[src/rtl/multicycle_control_fsm_pkg.sv]
// Shared types for the multicycle RV32I control FSM: states, opcodes and the
// datapath select encodings that the FSM drives.
package multicycle_control_fsm_pkg;

  typedef enum logic [1:0] {
    ALU_OP__ADD                = 2'b00,
    ALU_OP__BRANCH             = 2'b01,
    ALU_OP__REGISTER_OPERATION = 2'b10,
    ALU_OP__UNSET              = 2'b11
  } alu_op_t;

  typedef enum logic [3:0] {
    ST_FETCH,
    ST_DECODE,
    ST_MEM_ADR,
    ST_MEM_READ,
    ST_MEM_WB,
    ST_MEM_WRITE,
    ST_EXEC_R,
    ST_EXEC_I,
    ST_LUI,
    ST_AUIPC,
    ST_ALU_WB,
    ST_JAL,
    ST_JALR,
    ST_JALR_PC,
    ST_BRANCH,
    ST_TRAP
  } ctrl_state_t;

  typedef enum logic [1:0] {
    RS_ALU_OUT    = 2'b00,
    RS_MEM_DATA   = 2'b01,
    RS_ALU_RESULT = 2'b10
  } result_src_t;

  typedef enum logic [1:0] {
    SRC_A_PC     = 2'b00,
    SRC_A_OLD_PC = 2'b01,
    SRC_A_RS1    = 2'b10,
    SRC_A_ZERO   = 2'b11
  } alu_src_a_t;

  typedef enum logic [1:0] {
    SRC_B_RS2  = 2'b00,
    SRC_B_IMM  = 2'b01,
    SRC_B_FOUR = 2'b10
  } alu_src_b_t;

  localparam logic [6:0] OPC_LOAD   = 7'b0000011;
  localparam logic [6:0] OPC_STORE  = 7'b0100011;
  localparam logic [6:0] OPC_OP     = 7'b0110011;
  localparam logic [6:0] OPC_OP_IMM = 7'b0010011;
  localparam logic [6:0] OPC_JAL    = 7'b1101111;
  localparam logic [6:0] OPC_JALR   = 7'b1100111;
  localparam logic [6:0] OPC_BRANCH = 7'b1100011;
  localparam logic [6:0] OPC_LUI    = 7'b0110111;
  localparam logic [6:0] OPC_AUIPC  = 7'b0010111;

  // States that hold a memory request open and therefore feed the timeout counter.
  function automatic logic is_mem_wait(input ctrl_state_t s);
    return (s == ST_FETCH) || (s == ST_MEM_READ) || (s == ST_MEM_WRITE);
  endfunction

endpackage

[src/rtl/multicycle_control_fsm_if.sv]
// Control bundle between the multicycle datapath (master) and its control FSM (slave).
interface multicycle_control_fsm_if;
  import multicycle_control_fsm_pkg::*;

  logic [6:0]  opcode;
  logic [2:0]  funct3;
  logic        zero;
  logic        mem_ready;

  // mem_read/mem_write stay high until mem_ready is sampled high on a rising
  // edge; that edge completes the transfer. mem_ready is ignored otherwise.
  logic        pc_write;
  logic        adr_src;
  logic        mem_read;
  logic        mem_write;
  logic        ir_write;
  logic        reg_write;
  result_src_t result_src;
  alu_src_a_t  alu_src_a;
  alu_src_b_t  alu_src_b;
  alu_op_t     alu_op;
  logic        illegal_instr;
  logic        mem_timeout;

  modport master (
    output opcode, funct3, zero, mem_ready,
    input  pc_write, adr_src, mem_read, mem_write, ir_write, reg_write,
    input  result_src, alu_src_a, alu_src_b, alu_op, illegal_instr, mem_timeout
  );

  modport slave (
    input  opcode, funct3, zero, mem_ready,
    output pc_write, adr_src, mem_read, mem_write, ir_write, reg_write,
    output result_src, alu_src_a, alu_src_b, alu_op, illegal_instr, mem_timeout
  );

endinterface

[src/rtl/multicycle_control_fsm_branch_cond.sv]
// Branch-taken decision from funct3 and the ALU zero flag. For the 1xx class the
// ALU produces an SLT/SGE-style result, so "taken" means that result is nonzero.
module multicycle_control_fsm_branch_cond (
  input  logic [2:0] funct3_i,
  input  logic       zero_i,
  output logic       taken_o
);

  always_comb begin
    taken_o = 1'b0;
    casez (funct3_i)
      3'b000:  taken_o = zero_i;
      3'b001:  taken_o = !zero_i;
      3'b1??:  taken_o = !zero_i;
      default: taken_o = 1'b0;
    endcase
  end

endmodule

[src/rtl/multicycle_control_fsm.sv]
// Main control FSM of the multicycle RV32I core: sequences each instruction,
// drives datapath selects/enables and the memory request, and raises sticky traps.
module multicycle_control_fsm
  import multicycle_control_fsm_pkg::*;
#(
  parameter int unsigned MEM_TIMEOUT = 16,
  localparam int unsigned CNT_W = (MEM_TIMEOUT > 0) ? $clog2(MEM_TIMEOUT + 1) : 1
) (
  input  logic                     clk,
  input  logic                     reset,
  multicycle_control_fsm_if.slave  bus,
  output ctrl_state_t              state_o,
  output logic [CNT_W-1:0]         tmo_cnt_o
);

  ctrl_state_t      state_q, state_d;
  logic [CNT_W-1:0] cnt_q, cnt_d;
  logic             illegal_q, illegal_d;
  logic             tmo_q, tmo_d;
  logic             taken;
  logic             waiting;
  logic             cnt_hit;
  logic [CNT_W-1:0] cnt_inc;

  multicycle_control_fsm_branch_cond u_branch_cond (
    .funct3_i (bus.funct3),
    .zero_i   (bus.zero),
    .taken_o  (taken)
  );

  always_ff @(posedge clk or posedge reset) begin
    if (reset) begin
      state_q   <= ST_FETCH;
      cnt_q     <= '0;
      illegal_q <= 1'b0;
      tmo_q     <= 1'b0;
    end else begin
      state_q   <= state_d;
      cnt_q     <= cnt_d;
      illegal_q <= illegal_d;
      tmo_q     <= tmo_d;
    end
  end

  // A cycle with mem_ready high never counts, so a late ready beats the timeout.
  assign waiting = is_mem_wait(state_q) && !bus.mem_ready;
  assign cnt_inc = cnt_q + CNT_W'(1);
  assign cnt_hit = (MEM_TIMEOUT != 0) && waiting && (cnt_inc == CNT_W'(MEM_TIMEOUT));

  always_comb begin
    state_d   = state_q;
    illegal_d = illegal_q;
    tmo_d     = tmo_q;
    unique case (state_q)
      ST_FETCH:     if (bus.mem_ready) state_d = ST_DECODE;
      ST_DECODE: begin
        case (bus.opcode)
          OPC_LOAD, OPC_STORE: state_d = ST_MEM_ADR;
          OPC_OP:              state_d = ST_EXEC_R;
          OPC_OP_IMM:          state_d = ST_EXEC_I;
          OPC_JAL:             state_d = ST_JAL;
          OPC_JALR:            state_d = ST_JALR;
          OPC_BRANCH:          state_d = ST_BRANCH;
          OPC_LUI:             state_d = ST_LUI;
          OPC_AUIPC:           state_d = ST_AUIPC;
          default: begin
            state_d   = ST_TRAP;
            illegal_d = 1'b1;
          end
        endcase
      end
      ST_MEM_ADR:   state_d = (bus.opcode == OPC_LOAD) ? ST_MEM_READ : ST_MEM_WRITE;
      ST_MEM_READ:  if (bus.mem_ready) state_d = ST_MEM_WB;
      ST_MEM_WB:    state_d = ST_FETCH;
      ST_MEM_WRITE: if (bus.mem_ready) state_d = ST_FETCH;
      ST_EXEC_R, ST_EXEC_I, ST_LUI, ST_AUIPC, ST_JAL, ST_JALR_PC:
                    state_d = ST_ALU_WB;
      ST_JALR:      state_d = ST_JALR_PC;
      ST_ALU_WB:    state_d = ST_FETCH;
      ST_BRANCH:    state_d = ST_FETCH;
      ST_TRAP:      state_d = ST_TRAP;
    endcase
    if (cnt_hit) begin
      state_d = ST_TRAP;
      tmo_d   = 1'b1;
    end
  end

  always_comb begin
    cnt_d = cnt_q;
    if (state_d != state_q) begin
      cnt_d = '0;
    end else if ((MEM_TIMEOUT != 0) && waiting) begin
      cnt_d = cnt_inc;
    end
  end

  // Outputs fall back to idle values while reset is high so a request in
  // flight is withdrawn immediately rather than at the next edge.
  always_comb begin
    bus.pc_write   = 1'b0;
    bus.adr_src    = 1'b0;
    bus.mem_read   = 1'b0;
    bus.mem_write  = 1'b0;
    bus.ir_write   = 1'b0;
    bus.reg_write  = 1'b0;
    bus.result_src = RS_ALU_OUT;
    bus.alu_src_a  = SRC_A_PC;
    bus.alu_src_b  = SRC_B_RS2;
    bus.alu_op     = ALU_OP__ADD;
    if (!reset) begin
      unique case (state_q)
        ST_FETCH: begin
          bus.mem_read   = 1'b1;
          bus.alu_src_b  = SRC_B_FOUR;
          bus.result_src = RS_ALU_RESULT;
          bus.ir_write   = bus.mem_ready;
          bus.pc_write   = bus.mem_ready;
        end
        ST_DECODE: begin
          bus.alu_src_a = SRC_A_OLD_PC;
          bus.alu_src_b = SRC_B_IMM;
        end
        ST_MEM_ADR, ST_JALR: begin
          bus.alu_src_a = SRC_A_RS1;
          bus.alu_src_b = SRC_B_IMM;
        end
        ST_MEM_READ: begin
          bus.adr_src  = 1'b1;
          bus.mem_read = 1'b1;
        end
        ST_MEM_WB: begin
          bus.result_src = RS_MEM_DATA;
          bus.reg_write  = 1'b1;
        end
        ST_MEM_WRITE: begin
          bus.adr_src   = 1'b1;
          bus.mem_write = 1'b1;
        end
        ST_EXEC_R: begin
          bus.alu_src_a = SRC_A_RS1;
          bus.alu_op    = ALU_OP__REGISTER_OPERATION;
        end
        ST_EXEC_I: begin
          bus.alu_src_a = SRC_A_RS1;
          bus.alu_src_b = SRC_B_IMM;
          bus.alu_op    = ALU_OP__UNSET;
        end
        ST_LUI: begin
          bus.alu_src_a = SRC_A_ZERO;
          bus.alu_src_b = SRC_B_IMM;
        end
        ST_AUIPC: begin
          bus.alu_src_a = SRC_A_OLD_PC;
          bus.alu_src_b = SRC_B_IMM;
        end
        ST_ALU_WB:      bus.reg_write = 1'b1;
        ST_JAL, ST_JALR_PC: begin
          bus.alu_src_a = SRC_A_OLD_PC;
          bus.alu_src_b = SRC_B_FOUR;
          bus.pc_write  = 1'b1;
        end
        ST_BRANCH: begin
          bus.alu_src_a = SRC_A_RS1;
          bus.alu_op    = ALU_OP__BRANCH;
          bus.pc_write  = taken;
        end
        default: ;
      endcase
    end
  end

  assign bus.illegal_instr = illegal_q;
  assign bus.mem_timeout   = tmo_q;
  assign state_o           = state_q;
  assign tmo_cnt_o         = cnt_q;

endmodule

[src/flat_wrapper.sv]
// flat-port wrapper written by rule: the top's interface ports become plain ports
module multicycle_control_fsm_flat import multicycle_control_fsm_pkg::*;
#(
  parameter int unsigned MEM_TIMEOUT = 16,
  localparam int unsigned CNT_W = (MEM_TIMEOUT > 0) ? $clog2(MEM_TIMEOUT + 1) : 1
)
  (clk, reset, state_o, tmo_cnt_o, bus_opcode, bus_funct3, bus_zero, bus_mem_ready, bus_pc_write, bus_adr_src, bus_mem_read, bus_mem_write, bus_ir_write, bus_reg_write, bus_result_src, bus_alu_src_a, bus_alu_src_b, bus_alu_op, bus_illegal_instr, bus_mem_timeout);
  multicycle_control_fsm_if bus_i ();
  input  logic clk;
  input  logic reset;
  output ctrl_state_t state_o;
  output logic [CNT_W-1:0] tmo_cnt_o;
  input wire logic [$bits(bus_i.opcode)-1:0] bus_opcode;
  input wire logic [$bits(bus_i.funct3)-1:0] bus_funct3;
  input wire logic [$bits(bus_i.zero)-1:0] bus_zero;
  input wire logic [$bits(bus_i.mem_ready)-1:0] bus_mem_ready;
  output wire logic [$bits(bus_i.pc_write)-1:0] bus_pc_write;
  output wire logic [$bits(bus_i.adr_src)-1:0] bus_adr_src;
  output wire logic [$bits(bus_i.mem_read)-1:0] bus_mem_read;
  output wire logic [$bits(bus_i.mem_write)-1:0] bus_mem_write;
  output wire logic [$bits(bus_i.ir_write)-1:0] bus_ir_write;
  output wire logic [$bits(bus_i.reg_write)-1:0] bus_reg_write;
  output wire logic [$bits(bus_i.result_src)-1:0] bus_result_src;
  output wire logic [$bits(bus_i.alu_src_a)-1:0] bus_alu_src_a;
  output wire logic [$bits(bus_i.alu_src_b)-1:0] bus_alu_src_b;
  output wire logic [$bits(bus_i.alu_op)-1:0] bus_alu_op;
  output wire logic [$bits(bus_i.illegal_instr)-1:0] bus_illegal_instr;
  output wire logic [$bits(bus_i.mem_timeout)-1:0] bus_mem_timeout;
  assign bus_i.opcode = bus_opcode;
  assign bus_i.funct3 = bus_funct3;
  assign bus_i.zero = bus_zero;
  assign bus_i.mem_ready = bus_mem_ready;
  assign bus_pc_write = bus_i.pc_write;
  assign bus_adr_src = bus_i.adr_src;
  assign bus_mem_read = bus_i.mem_read;
  assign bus_mem_write = bus_i.mem_write;
  assign bus_ir_write = bus_i.ir_write;
  assign bus_reg_write = bus_i.reg_write;
  assign bus_result_src = bus_i.result_src;
  assign bus_alu_src_a = bus_i.alu_src_a;
  assign bus_alu_src_b = bus_i.alu_src_b;
  assign bus_alu_op = bus_i.alu_op;
  assign bus_illegal_instr = bus_i.illegal_instr;
  assign bus_mem_timeout = bus_i.mem_timeout;
  multicycle_control_fsm #(.MEM_TIMEOUT(MEM_TIMEOUT)) u_core (.clk(clk), .reset(reset), .bus(bus_i), .state_o(state_o), .tmo_cnt_o(tmo_cnt_o));
endmodule
[config.mk]
export PLATFORM = ihp-sg13g2
export DESIGN_NAME = multicycle_control_fsm_flat
export DESIGN_NICKNAME = d
export VERILOG_FILES = /design/src/rtl/multicycle_control_fsm_pkg.sv /design/src/rtl/multicycle_control_fsm_if.sv /design/src/rtl/multicycle_control_fsm_branch_cond.sv /design/src/rtl/multicycle_control_fsm.sv /design/src/flat_wrapper.sv
export SDC_FILE = /design/constraint.sdc
export NUM_CORES = 1
export LEC_CHECK = 0
export ABC_AREA = 0
export BUFFER_PORTS_ARGS = -buffer_cell sg13g2_buf_4
export CAP_MARGIN = 0
export CORE_AREA = 30 30 93 96
export CTS_CLUSTER_DIAMETER = 30
export DETAILED_ROUTE_END_ITERATION = 12
export DIE_AREA = 0 0 123 126
export GPL_TIMING_DRIVEN = 0
export MAX_ROUTING_LAYER = Metal4
export PLACE_DENSITY_LB_ADDON = 0.05
export SLEW_MARGIN = 20
export SYNTH_ARGS = -nofsm -noshare
export SYNTH_HDL_FRONTEND = slang
export SYNTH_SLANG_ARGS = --single-unit
[constraint.sdc]
create_clock -name clk -period 2.6 [get_ports clk]
set_input_delay 0.52 -clock clk [delete_from_list [all_inputs] [get_ports clk]]
set_output_delay 0.52 -clock clk [all_outputs]
set_load 0.02 [all_outputs]
[ihp-sg13g2_excerpts/config.mk]
# From ihp-sg13g2/config.mk (excerpt)
# A value set with ?= is a default, which the design's own settings replace.
export DONT_USE_CELLS += \
sg13g2_lgcp_1 \
sg13g2_sighold \
sg13g2_slgcp_1 \
sg13g2_dfrbp_2
export IO_PLACER_V ?= Metal2
export IO_PLACER_H ?= Metal3
export CORE_MARGIN ?= 17.5
export PLACE_DENSITY ?= 0.65
export MIN_ROUTING_LAYER    ?= Metal2
export MAX_ROUTING_LAYER    ?= Metal5
[ihp-sg13g2_excerpts/tech.lef]
# From ihp-sg13g2/lef/sg13g2_tech.lef (excerpt)
LAYER Metal2
  TYPE ROUTING ;
  DIRECTION VERTICAL ;
  PITCH 0.48 ;
  WIDTH 0.20 ;
END Metal2
LAYER Metal3
  TYPE ROUTING ;
  DIRECTION HORIZONTAL ;
  PITCH 0.42 ;
  WIDTH 0.20 ;
END Metal3
LAYER Metal4
  TYPE ROUTING ;
  DIRECTION VERTICAL ;
  PITCH 0.48 ;
  WIDTH 0.20 ;
END Metal4
LAYER Metal5
  TYPE ROUTING ;
  DIRECTION HORIZONTAL ;
  PITCH 0.42 ;
  WIDTH 0.20 ;
END Metal5
# From ihp-sg13g2/lef/sg13g2_stdcell.lef (excerpt)
SITE CoreSite
  CLASS CORE ;
  SIZE 0.48 BY 3.78 ;
END CoreSite
[ihp-sg13g2_excerpts/setRC.tcl]
# From ihp-sg13g2/setRC.tcl (excerpt)
# kohm/um and pF/um, for estimates until the routed wires are extracted.
set_layer_rc -layer Metal2 -resistance 2.53519E-03 -capacitance 1.69121E-04
set_layer_rc -layer Metal3 -resistance 1.54329E-03 -capacitance 1.82832E-04
set_layer_rc -layer Metal4 -resistance 6.31424E-04 -capacitance 1.66454E-04
set_layer_rc -layer Metal5 -resistance 6.84051E-04 -capacitance 8.57431E-05
set_wire_rc -signal -resistance 2.07259E-03 -capacitance 1.73072E-04
set_wire_rc -clock -resistance 2.48603E-03 -capacitance 1.44812E-04
[ihp-sg13g2_excerpts/cells.lib]
/* Excerpt of the cell library that the flow read, with its values unchanged. It holds, for a
   selection of cell families, the type with the most total area after synthesis (run 1). It also
   covers part of the worst setup path after synthesis (run 1). Delay tables are given for some arcs
   of that path. Other cells, attributes and tables are omitted. */
/* ihp-sg13g2/lib/sg13g2_stdcell_typ_1p20V_25C.lib */
library (sg13g2_stdcell_typ_1p20V_25C) {
  delay_model : table_lookup;
  capacitive_load_unit (1,pf);
  leakage_power_unit : "1pW";
  time_unit : "1ns";
  voltage_unit : "1V";
  input_threshold_pct_fall : 50;
  input_threshold_pct_rise : 50;
  nom_temperature : 25;
  nom_voltage : 1.2;
  output_threshold_pct_fall : 50;
  output_threshold_pct_rise : 50;
  slew_lower_threshold_pct_fall : 20;
  slew_lower_threshold_pct_rise : 20;
  slew_upper_threshold_pct_fall : 80;
  slew_upper_threshold_pct_rise : 80;
  operating_conditions (sg13g2_stdcell_typ_1p20V_25C) {
    process : 1;
    temperature : 25;
    voltage : 1.2;
  }
  lu_table_template (TIMING_DELAY_7x7ds1) {
    variable_1 : input_net_transition;
    variable_2 : total_output_net_capacitance;
  }
  cell (sg13g2_a21oi_1) {
    area : 9.072;
    cell_leakage_power : 114.477;
    pin (Y) {
      direction : "output";
      function : "!((A1*A2)+B1)";
      max_capacitance : 0.3;
      timing () {
        related_pin : "A2";
        timing_sense : negative_unate;
        timing_type : combinational;
        cell_fall (TIMING_DELAY_7x7ds1) {
          index_1 ("0.0186, 0.0966, 0.174, 0.3294, 0.6408, 1.263, 2.5074");
          index_2 ("0.001, 0.0234, 0.039, 0.0648, 0.108, 0.18, 0.3");
          values ( \
            "0.0437264, 0.138243, 0.202253, 0.307777, 0.484323, 0.777835, 1.26719", \
            "0.0725252, 0.175583, 0.240124, 0.345771, 0.522307, 0.816419, 1.30523", \
            "0.0914559, 0.207923, 0.275062, 0.381905, 0.558629, 0.85247, 1.34211", \
            "0.117786, 0.261257, 0.336195, 0.449849, 0.629933, 0.924408, 1.41415", \
            "0.153592, 0.344823, 0.436272, 0.566693, 0.762833, 1.06775, 1.55973", \
            "0.200996, 0.46861, 0.587389, 0.752247, 0.983912, 1.32493, 1.84301", \
            "0.265774, 0.637842, 0.805929, 1.027, 1.32473, 1.73945, 2.33171" \
          );
        }
      }
    }
    pin (A1) {
      direction : "input";
      capacitance : 0.00301392;
    }
    pin (A2) {
      direction : "input";
      capacitance : 0.00304949;
    }
    pin (B1) {
      direction : "input";
      capacitance : 0.00287829;
    }
  }
  cell (sg13g2_dfrbpq_1) {
    area : 48.9888;
    cell_leakage_power : 510.516;
    pin (Q) {
      direction : "output";
      function : "IQ";
      max_capacitance : 0.3;
    }
    pin (CLK) {
      direction : "input";
      capacitance : 0.00276968;
    }
    pin (D) {
      direction : "input";
      capacitance : 0.00141962;
    }
    pin (RESET_B) {
      direction : "input";
      capacitance : 0.00508666;
    }
    ff (IQ,IQN) {
      clear : "RESET_B'";
      clocked_on : "CLK";
      next_state : "D";
    }
  }
  cell (sg13g2_nor2_1) {
    area : 7.2576;
    cell_leakage_power : 82.9235;
    pin (Y) {
      direction : "output";
      function : "!(A+B)";
      max_capacitance : 0.3;
    }
    pin (A) {
      direction : "input";
      capacitance : 0.00304068;
    }
    pin (B) {
      direction : "input";
      capacitance : 0.00291906;
    }
  }
  cell (sg13g2_o21ai_1) {
    area : 9.072;
    cell_leakage_power : 126.64;
    pin (Y) {
      direction : "output";
      function : "!((A1+A2)*B1)";
      max_capacitance : 0.3;
      timing () {
        related_pin : "A2";
        timing_sense : negative_unate;
        timing_type : combinational;
        cell_rise (TIMING_DELAY_7x7ds1) {
          index_1 ("0.0186, 0.0966, 0.174, 0.3294, 0.6408, 1.263, 2.5074");
          index_2 ("0.001, 0.0234, 0.039, 0.0648, 0.108, 0.18, 0.3");
          values ( \
            "0.0584838, 0.216364, 0.323736, 0.501108, 0.797254, 1.29094, 2.11355", \
            "0.0878974, 0.251992, 0.359716, 0.537206, 0.834034, 1.32767, 2.1505", \
            "0.108542, 0.286795, 0.394957, 0.572486, 0.869307, 1.3633, 2.186", \
            "0.138326, 0.351492, 0.466028, 0.646014, 0.942668, 1.43697, 2.25916", \
            "0.182284, 0.454787, 0.590403, 0.787454, 1.09313, 1.58775, 2.4096", \
            "0.246029, 0.602823, 0.773941, 1.01491, 1.36082, 1.8818, 2.7062", \
            "0.341258, 0.812032, 1.03885, 1.34698, 1.78162, 2.39048, 3.28783" \
          );
        }
      }
    }
    pin (A1) {
      direction : "input";
      capacitance : 0.00337155;
    }
    pin (A2) {
      direction : "input";
      capacitance : 0.0033406;
    }
    pin (B1) {
      direction : "input";
      capacitance : 0.00320963;
    }
  }
}
==> Use of the excerpt's cells after synthesis (run 1) <==
{ "synth_cells_by_type": {"columns": ["lib_cell", "count", "area_um2"], "rows": [
  ["dfrbpq_1", 11, 538.9],
  ["nor2_1", 25, 181.4],
  ["a21oi_1", 15, 136.1],
  ["o21ai_1", 14, 127.0],
  ["types not in the excerpt (29)", 118, 1253.5],
  ["all cells", 183, 2236.9]
]} }

==> Slew, load and delay along the worst setup path after synthesis (run 1) <==
OpenSTA, ideal clock, no wires.
{ "synth_launch": {"kind": "input to output", "port_arrival_ns": 0.5200} }
{ "synth_arcs": {"columns": ["lib_cell", "arc", "edge_in_out", "input_transition_ns", "fanout", "output_load_pF", "arc_delay_ns"], "rows": [
  ["inv_1", "A->Y", "rise->fall", 0.0000, 3, 0.0087, 0.0310],
  ["nor3_1", "C->Y", "fall->rise", 0.0291, 1, 0.0030, 0.0759],
  ["a21oi_1", "B1->Y", "rise->fall", 0.0782, 1, 0.0032, 0.0457],
  ["o21ai_1", "A2->Y", "fall->rise", 0.0414, 1, 0.0031, 0.0820],
  ["a21oi_1", "A2->Y", "rise->fall", 0.0706, 1, 0.0028, 0.0708],
  ["a21o_1", "A2->X", "fall->fall", 0.0481, 1, 0.0030, 0.1182],
  ["a21oi_1", "A2->Y", "fall->rise", 0.0279, 1, 0.0200, 0.1704]
]} }
{ "synth_capture": {"t_arrival_ns": 1.1140, "required_ns": 2.0800, "path_slack_ns": 0.9660} }

==> out/qor.txt, run 1 <==
Status: finished, final reports clean
Yosys cell types: 33
Largest cells by area after synthesis: dfrbpq_1 (24%), nor2_1 (8.1%), a21oi_1 (6.1%)
Syn_area_per_cell: 12.2 um^2
Critical-path top delay cell: dfrbpq_1
Combinational power share: 69.3%
HP Start: u_core.bus.illegal_instr
Clock Tree Buf Depth: 2
Largest family of logic cells by synthesized area: simple AND/OR/NAND/NOR gates
Final worst-path cycle share: 80.0%
First-pass GRT wire length: 9.50 mm
Busiest grt layer: Metal2
Nets: 251
Wirelength per Cell: 26.5 um
Reg2Reg Depth: 10
YS warnings: 1
Reg power frac: 25.8%
Max Cap Viol: 0
Levels on crit path: 9
Rel. slew slack: 88.8%
CP Buf/Inv Count: 5
Core Util, Final: 72.4%
CTS tree: done
Vias: 1568
Synth area leader: dfrbpq_1
Compound-cell area share of the yosys netlist: 15.8%
Die Y: 126 um
Pwr dens: 412 nW/um^2
Post-synthesis simple-gate area fraction: 45.4%
Hold Violations, Final: 0
Final setup vio count: 0
Metal4 usage: 0.329%
Clock-pin slew on the worst setup and hold paths: 0.06 ns
Port Buffers: 38
Initial antenna violation count: 0
Crit path required time: 2.08 ns
Critical path data arrival time: 1.56 ns
CTS Hold Buffers Added: 0
Largest net degree at the start of global routing: 9
Multiplexer share of the synthesized area: 2.43%
Gate Count Post-Synth: 183
Number of global-route vias before repair: 1467
HP Class: reg2reg
Area after DPL: 2870 um^2
Antenna diodes: 0
Sequential share of the synthesized area: 24.1%
Die width: 123 um
Area share of xor/xnor cells in the synthesized design: 4.54%
CP Capture Type: primary output
Slowest Stage Delay on Critical Path: 0.20 ns
RSZ-0062 raised after global routing: no
Crit Reg-Reg Startpoint: u_core.state_o[0]
P_sw: 535 uW
Crit path time final: 2.08 ns
Total I/O pin count: 39
Slew @ Worst Pin: 0.280 ns
Clock root buffer: buf_2
Metal3 capacity usage during global routing: 8.08%
Via/cell ratio: 6.64
Metal2 GRT Util: 13.5%
Critical R2R Capture: u_core.tmo_cnt_o[2]
Lkg Pwr: 0.0923 uW
TritonCTS Buffers: 3
Grt ovf: 0
Pre-antenna DRT Iters: 4
H-tree Lvls: 1
Post-cts sizing count: 0
Clock power frac: 4.8%
Max-fanout violation count: 0
Setup crit start kind: flip-flop
Register bit total from synthesis: 11
DRC viols: 0
Post-CTS Setup Inserts: 0
Share of cells above drive strength 1: 23.7%
Crit-path cells: buf_8 -> buf_1 -> buf_4 -> buf_1 -> nor2_1 -> a22oi_1 -> o21ai_1 -> and2_1 -> buf_4
Drt initial violations: 136
Final HPWL DP: 5.28 mm
Global Route Usage Sum: 7.39%
Achievable Freq: 481 MHz
Clock Latency Late Sink: 0.16 ns
Setup TNS: 0 ns
Routed WL: 6.25 mm
Switching Share: 44.8%
Hold Path Depth: 1
Die ar.: 15500 um^2
Core Rows: 17
Starting Density: 55.8%
Syn_nets: 197
Peak supply drop: 2.50 mV
Post-route ant nets: 0
Synthesis-to-layout area growth: 29.7%
Post-synth top area share: 24.1%
Crit Path Max Fanout: 8
Final Cell Area: 2900 um^2
Most common cell after layout, fill and taps aside: buf_4
CP top delay family: buffers and inverters
Sink Count: 11
Slew Limit Fails: 0
FF-to-FF setup slack: 0.94 ns
Most frequent cells in the layout: buf_4 (40), nor2_1 (25), a21oi_1 (15)
GPL Wtd Cong: 0.665
Max Clock Skew: 0.00415 ns
Destination of the worst hold path: u_core.bus.illegal_instr
Crit Path Category: reg2out
Int Pwr: 660 uW
Synthesized cell area: 2240 um^2
CORE AREA: 4010 um^2
N_taps: 0
## cells by family (layout without fill, tap and decap cells)
logic type	Yosys count	after routing
AOI/OAI and AO/OA	37	37
xor gates and xnor gates	7	7
buffers and inverters	17	70
DFF	11	11
muxes	3	3
and+or+nand+nor	108	108
## registers in the layout, indices dropped and copies added, names as in the netlist
name / flops
u_core.state_o: 4
u_core.bus.mem_timeout: 1
u_core.tmo_cnt_o: 5
u_core.bus.illegal_instr: 1
## stage by stage
step	power, uW	hold WS, ns	setup WS, ns	cells
floorplan	853	0.326	0.966	183
global placement	1080	0.276	0.798	221
detailed placement	1130	0.285	0.737	232
CTS	1190	0.303	0.533	236
global route	1270	0.320	0.429	236
finish	1200	0.302	0.520	236
## routing by layer
layer / vias to the layer above / routed length [um]
Metal5: - / 0
Metal4: 0 / 553
Metal3: 95 / 2710
Metal2: 710 / 3000
Metal1: 763 / -
## Yosys cell counts, drive strengths merged
library cell	instances
nor2	25
a21oi	15
nor3	15
o21ai	14
nand2	13
nand2b	12
buf	11
dfrbpq	11
nor4	8
nand3	7
a22oi	6
inv	6
nand4	6
nor2b	5
or2	5
nand3b	4
xor2	4
mux2	3
xnor2	3
a21o	2
and2	2
and3	2
or4	2
and4	1
or3	1
## how the worst max path moves through the flow
stage,startpoint,endpoint
finish,u_core.state_o[0],bus_alu_src_b[1]
global route,u_core.state_o[0],bus_pc_write
CTS,u_core.state_o[0],bus_alu_src_b[1]
detailed placement,u_core.state_o[0],bus_alu_src_b[1]
global placement,bus_zero,bus_pc_write
floorplan,bus_zero,bus_pc_write
## cell type report
| type | count | area (um^2) |
|---|---|---|
| multi-input cells | 155 | 1530 |
| fillers | 193 | 1110 |
| repair buffers | 49 | 631 |
| flip-flops and latches | 11 | 539 |
| plain buffers | 11 | 134 |
| inverters | 6 | 38.1 |
| clock buffers | 3 | 27.2 |
| clock inverters | 1 | 5.44 |
## power by group through the flow
stage          Combinational, uW  Clock, uW  Sequential, uW
2_1_floorplan                527          0             326
3_3_place_gp                 772          0             311
3_5_place_dp                 820          0             314
4_1_cts                      823       59.8             310
5_1_grt                      897       64.9             312
6_report                     829       57.6             309
No activity file was read; power rests on OpenSTA's default activity.
==> run 2, diff against run 1 <==
- ABC_AREA: 0 -> 1
- CORE_AREA: 30 30 93 96 -> unset
- CORE_MARGIN: unset -> 30
- CORE_UTILIZATION: unset -> 47
- DIE_AREA: 0 0 123 126 -> unset
- clock period: 2.6 -> 1.8 ns (I/O delays scaled with it)
==> run 2 against run 1 <==
Combinational power fell by 95%. Largest power group is now registers. Worst setup slack got worse by 0.23 ns. Power fell by 64%. Clock power rose by 48%. Non-clock buffer count fell by 18. Largest cell class unchanged. Sequential power barely moved. Worst hold slack got worse by 0.0077 ns. Via count fell by 28%. Register-to-register slack got worse by 0.58 ns.
==> out/qor.txt, run 2 <==
GPL Wtd Cong: 0.652 (-2.0%)
Routed WL: 4.63 mm (-26%)
First-pass GRT wire length: 7.14 mm (-25%)
Combinational power share: 8.7% (-61 points)
Switching Share: 15.8% (-29 points)
Post-route ant nets: 0 (unchanged)
Reg power frac: 71.7% (+46 points)
Setup crit start kind: flip-flop
Starting Density: 49.4% (-6.4 points)
Inst Count DP: 208 (-10%)
P_sw: 68.5 uW (-87%)
Max-fanout violation count: 0 (unchanged)
Die width: 123 um (about the same)
Prevailing post-synth register cell: dfrbpq_1
Hold Path Depth: 1 (unchanged)
Final setup vio count: 0 (unchanged)
Antenna diodes: 0 (unchanged)
Synth area leader: dfrbpq_1
Total I/O pin count: 39 (unchanged)
Syn_area_per_cell: 11.2 um^2 (-8.7%)
Slew Limit Fails: 0 (unchanged)
Sequential share of the synthesized area: 28.9% (+4.8 points)
CP Capture Type: primary output
Share of cells above drive strength 1: 29.7% (+6.0 points)
Critical path data arrival time: 1.15 ns (-0.41 ns)
Drt initial violations: 46 (-66%)
H-tree Lvls: 1 (unchanged)
Pre-antenna DRT Iters: 4 (unchanged)
Pwr dens: 175 nW/um^2 (-57%)
Synth cell count leaders: nand2_1 (32), nor2_1 (28), inv_1 (21)
Vias: 1132 (-28%)
Initial antenna violation count: 0 (unchanged)
FF/Latch Area: 539 um^2 (unchanged)
Post-Layout Cell Count: 212 (-10%)
Nets: 227 (-9.6%)
Largest cells by area after synthesis: dfrbpq_1 (29%), nand2_1 (12%), nor2_1 (11%)
Compound-cell area share of the yosys netlist: 6.82% (-9.0 points)
Clock-pin slew on the worst setup and hold paths: 0.06 ns (about the same)
Global Route Usage Sum: 5.75% (-1.6 points)
Fill count: 223 (+16%)
Status: finished, final reports clean
Register bit total from synthesis: 11 (unchanged)
Achievable Freq: 663 MHz
HP Class: reg2reg
Final Cell Area: 2470 um^2 (-15%)
Int Pwr: 364 uW (-45%)
Area share of xor/xnor cells in the synthesized design: 5.45% (+0.91 points)
Synthesized cell area: 1860 um^2 (-17%)
Most common cell after layout, fill and taps aside: buf_4
Final worst-path cycle share: 83.7%
Largest family of logic cells by synthesized area: simple AND/OR/NAND/NOR gates
Final HPWL DP: 4.09 mm (-22%)
Gate Count Post-Synth: 167 (-8.7%)
RSZ-0062 raised after global routing: no
Setup TNS: 0 ns (unchanged)
CTS Hold Buffers Added: 0 (unchanged)
Number of global-route vias before repair: 1135 (-23%)
Sink Count: 11 (unchanged)
Die Y: 123 um (-2.4%)
DRC viols: 0 (unchanged)
Hold Violations, Final: 0 (unchanged)
TritonCTS Buffers: 3 (unchanged)
Reg2Reg Depth: 10 (unchanged)
Grt ovf: 0 (unchanged)
Total power: 433 uW (-64%)
Crit path time final: 1.51 ns
Most frequent cells in the layout: buf_4 (38), nand2_1 (32), nor2_1 (28)
YS warnings: 1 (unchanged)
N_taps: 0 (unchanged)
Clock Latency Late Sink: 0.17 ns (about the same)
Post-cts sizing count: 0 (unchanged)
Crit path required time: 1.44 ns (-0.64 ns)
Crit Path Max Fanout: 7 (-1)
CORE AREA: 3770 um^2 (-5.9%)
Area after DPL: 2440 um^2 (-15%)
Synthesis-to-layout area growth: 32.5%
Clock Tree Buf Depth: 2 (unchanged)
Clock root buffer: buf_2
Max reg flops: 5 (unchanged)
Footprint of the multi-input gates: 1180 um^2 (-22%)
Most common cell in the netlist: nand2_1
Via/cell ratio: 5.34 (-20%)
Yosys cell types: 23 (-30%)
Lkg Pwr: 0.0948 uW (+2.7%)
Multiplexer share of the synthesized area: 0% (-2.4 points)
CTS tree: done
Max Cap Viol: 0 (unchanged)
Clock power frac: 19.7% (+15 points)
Post-CTS Setup Inserts: 0 (unchanged)
Max Clock Skew: 0.00224 ns (-0.00192 ns)
Core Rows: 16 (-1)
Largest net degree at the start of global routing: 9 (unchanged)
Crit Path Category: reg2out
Slew @ Worst Pin: 0.236 ns (-0.0443 ns)
Post-synth top area share: 28.9% (+4.8 points)
Wirelength per Cell: 21.8 um (-18%)
Post-synthesis simple-gate area fraction: 51.3% (+5.9 points)
Peak supply drop: 1.35 mV (-46%)
Port Buffers: 38 (unchanged)
Rel. slew slack: 90.6% (+1.8 points)
Syn_nets: 181 (-8.1%)
Die ar.: 15100 um^2 (-2.4%)
## run 2: cell families (layout without fill, tap and decap cells)
logic type	count (synthesis)	after routing
AOI/OAI and AO/OA	14	14
xor gates and xnor gates	7	7
buffers and inverters	24	69
DFF	11	11
and+or+nand+nor	111	111
## run 2: worst paths after layout
kind / endpoint / startpoint / slack, ns
worst max-delay path: bus_alu_src_a[1] / u_core.state_o[2] / 0.29
worst min-delay path: u_core.bus.mem_timeout / u_core.bus.mem_timeout / 0.29
worst max register to register: u_core.tmo_cnt_o[2] / u_core.state_o[2] / 0.36
worst min register to register: u_core.bus.mem_timeout / u_core.bus.mem_timeout / 0.29
max in group asynchronous: u_core.tmo_cnt_o[2] / reset / 1.10
min in group asynchronous: u_core.state_o[2] / reset / 0.62
## run 2: worst max-delay path: stages, from the launching register on
cell      delay [ns]
dfrbpq_1        0.27
nor2_2          0.15
nor2b_1         0.19
inv_1           0.09
nand4_1         0.06
a21oi_1         0.05
nor2_1          0.07
buf_4           0.11
## run 2: cell type report
type	instances	share of cell area, %
Clock inverter	1	0.220
Buffer	1	0.294
Timing Repair Buffer	41	23.2
Multi-Input combinational cell	132	48.0
Sequential cell	11	21.8
Inverter	23	5.36
Clock buffer	3	1.10
## run 2: power by group through the flow
stage / sequential (uW) / combinational, uW / clock, uW
3_3_place_gp: 316 / 34.2 / 0
6_report: 310 / 37.5 / 85.2
5_1_grt: 309 / 40.8 / 99.8
2_1_floorplan: 316 / 12.6 / 0
4_1_cts: 310 / 37.7 / 86.4
3_5_place_dp: 316 / 37.6 / 0
## run 2: layer usage
metal | global-route usage (%) | vias up | part of all wire (%) | wire length, um
Metal5 | - | - | 0 | 0
Metal4 | 0 | 0 | 0.67 | 31
Metal3 | 6.65 | 14 | 44 | 2020
Metal2 | 10.3 | 499 | 56 | 2570
Metal1 | - | 619 | - | -
## run 2: per-stage QoR
stage | util, % | hold slack (ns) | setup slack, ns
after floorplan | - | 0.326 | 0.488
final | 65.4 | 0.294 | 0.293
after detailed placement | 64.6 | 0.279 | 0.228
after global routing | 65.4 | 0.311 | 0.178
after CTS | 65.4 | 0.297 | 0.302
after global placement | 64.0 | 0.276 | 0.280
==> run 3, diff against run 2 <==
- CORE_AREA: unset -> 30 30 93 96
- CORE_MARGIN: 30 -> unset
- CORE_UTILIZATION: 47 -> unset
- DIE_AREA: unset -> 0 0 123 126
- clock period: 1.8 -> 1.4 ns (I/O delays scaled with it)
==> run 3 against run 2 <==
Combinational power up 30%. Core utilization grew 0.68 points. First-iteration DRC count fell by 13%. Sequential power is 29% higher. Via count grew 4.4%. Final cell count increased by 8.5%. Wire length increased by 3.8%. Die area rose by 2.5%. Largest cell class unchanged.
==> out/qor.txt, run 3 (synthesis results as in run 2) <==
Setup TNS: 0 ns (unchanged)
Crit Path Max Fanout: 7 (unchanged)
Starting Density: 46.5% (-2.9 points)
Wirelength per Cell: 20.9 um (-4.3%)
Area after DPL: 2440 um^2 (unchanged)
CP Capture Type: flip-flop
Crit-path cells: buf_2 -> inv_1 -> nand2_1 -> nand2_1 -> nor3_1 -> nand2_1 -> nor2_2 -> nand3_1 -> nand2_1 -> nand2_2 -> nor2_2 -> nand2_2 -> nor2_1
Setup crit start kind: flip-flop
Vias: 1182 (+4.4%)
Total I/O pin count: 39 (unchanged)
Crit path time final: 1.35 ns
Crit Path Category: reg2reg
Max reg flops: 5 (unchanged)
Most frequent cells in the layout: buf_4 (38), nand2_1 (30), nor2_1 (25)
Footprint of the multi-input gates: 1220 um^2 (+3.2%)
Max Clock Skew: 0.00255 ns (+0.000310 ns)
Crit path required time: 1.45 ns (about the same)
Clock Latency Late Sink: 0.16 ns (about the same)
Achievable Freq: 739 MHz
CTS tree: done
Via/cell ratio: 5.14 (-3.8%)
Most common cell after layout, fill and taps aside: buf_4
Antenna diodes: 0 (unchanged)
Die ar.: 15500 um^2 (+2.5%)
Clock root buffer: buf_2
CTS Hold Buffers Added: 0 (unchanged)
Clock-pin slew on the worst setup and hold paths: 0.06 ns (about the same)
Fill count: 238 (+6.7%)
FF/Latch Area: 546 um^2 (+1.3%)
Slowest Stage Delay on Critical Path: 0.25 ns (-0.02 ns)
Rel. slew slack: 91.5% (+0.92 points)
Final worst-path cycle share: 96.7%
Peak supply drop: 1.92 mV (+42%)
Final Cell Area: 2650 um^2 (+7.3%)
Status: finished, final reports clean
Port Buffers: 38 (unchanged)
RSZ-0062 raised after global routing: yes
Die Y: 126 um (+2.5%)
Drt initial violations: 40 (-13%)
H-tree Lvls: 1 (unchanged)
Pre-antenna DRT Iters: 4 (unchanged)
Share of cells above drive strength 1: 34.3% (+4.6 points)
N_taps: 0 (unchanged)
Max Cap Viol: 0 (unchanged)
Nets: 245 (+7.9%)
Core Rows: 17 (+1)
DRC viols: 0 (unchanged)
GPL Wtd Cong: 0.622 (-4.7%)
CORE AREA: 4010 um^2 (+6.2%)
Clock Tree Buf Depth: 2 (unchanged)
Final HPWL DP: 4.04 mm (-1.3%)
Critical path data arrival time: 1.40 ns (+0.25 ns)
TritonCTS Buffers: 3 (unchanged)
Max-fanout violation count: 0 (unchanged)
Number of global-route vias before repair: 1137 (+0.18%)
Hold Violations, Final: 0 (unchanged)
Final setup vio count: 0 (unchanged)
Initial antenna violation count: 0 (unchanged)
Global Route Usage Sum: 5.65% (-0.10 points)
Die width: 123 um (about the same)
First-pass GRT wire length: 7.12 mm (-0.21%)
Post-route ant nets: 0 (unchanged)
Largest net degree at the start of global routing: 9 (unchanged)
Slew @ Worst Pin: 0.213 ns (-0.0231 ns)
Critical-path top delay cell: dfrbpq_2
Most frequent CP cell: nand2_1
Routed WL: 4.80 mm (+3.8%)
Synthesis-to-layout area growth: 42.3%
Slew Limit Fails: 0 (unchanged)
HP Class: reg2reg
Sink Count: 11 (unchanged)
Grt ovf: 0 (unchanged)
Pwr dens: 210 nW/um^2 (+20%)
Lkg Pwr: 0.100 uW (+5.5%)
[run 3: what timing repair did]
item | CTS | global route
setup buffers | 0 | 18
gates resized for setup | 5 | 10
endpoints found under the hold margin | 0 | 0
endpoints found under the setup margin | 7 | 8
pin swaps | 0 | 8
[run 3: cell type report]
| class | instances | share of cell area [%] |
|---|---|---|
| clock inverter | 1 | 0.205 |
| buffer | 1 | 0.274 |
| sequential | 11 | 20.6 |
| inverter | 23 | 5.07 |
| clock buffer | 3 | 1.03 |
| timing repair buffer | 59 | 26.7 |
| multi-input combinational | 132 | 46.1 |
[run 3: through the flow]
stage / total power, uW / instances / hold WS [ns] / util, % / setup slack (ns)
final: 556 / 230 / 0.291 / 66.1 / 0.0467
after global routing: 575 / 230 / 0.315 / 66.1 / -0.0318
after CTS: 560 / 212 / 0.296 / 61.9 / 0.0153
after detailed placement: 453 / 208 / 0.279 / 60.8 / -0.109
after global placement: 450 / 205 / 0.274 / 60.2 / -0.0693
after floorplan: 423 / 167 / 0.326 / - / 0.150
[run 3: path summary, 6_finish.rpt]
path	cells past startpoint	startpoint	slack, ns	end
setup / recovery	13	u_core.state_o[1]	0.05	u_core.tmo_cnt_o[2]
hold / removal	1	u_core.bus.mem_timeout	0.29	u_core.bus.mem_timeout
setup reg to reg	13	u_core.state_o[1]	0.05	u_core.tmo_cnt_o[2]
hold reg to reg	1	u_core.bus.mem_timeout	0.29	u_core.bus.mem_timeout
max in group asynchronous	3	reset	0.82	u_core.tmo_cnt_o[1]
min in group asynchronous	3	reset	0.54	u_core.tmo_cnt_o[2]
[run 3: routing by layer]
metal,GRT usage (%),vias to the layer above,share of wire [%],wire length (um)
Metal4,0,0,1.0,49
Metal1,-,659,-,-
Metal2,11.3,511,60,2910
Metal5,-,-,0,0
Metal3,5.67,12,38,1850
[run 3: worst max-delay path, delay by kind of cell (launching register included)]
family / cells / cell delay (ns)
buffers and inverters: 2 / 0.16
AND/OR/NAND/NOR: 11 / 0.82
flip-flops: 1 / 0.25
[run 3: power by group]
| part | total, uW | switching, uW | internal [uW] |
|---|---|---|---|
| registers | 400 | 0.304 | 400 |
| clock network | 108 | 62.6 | 44.9 |
| logic | 48.7 | 23.1 | 25.6 |
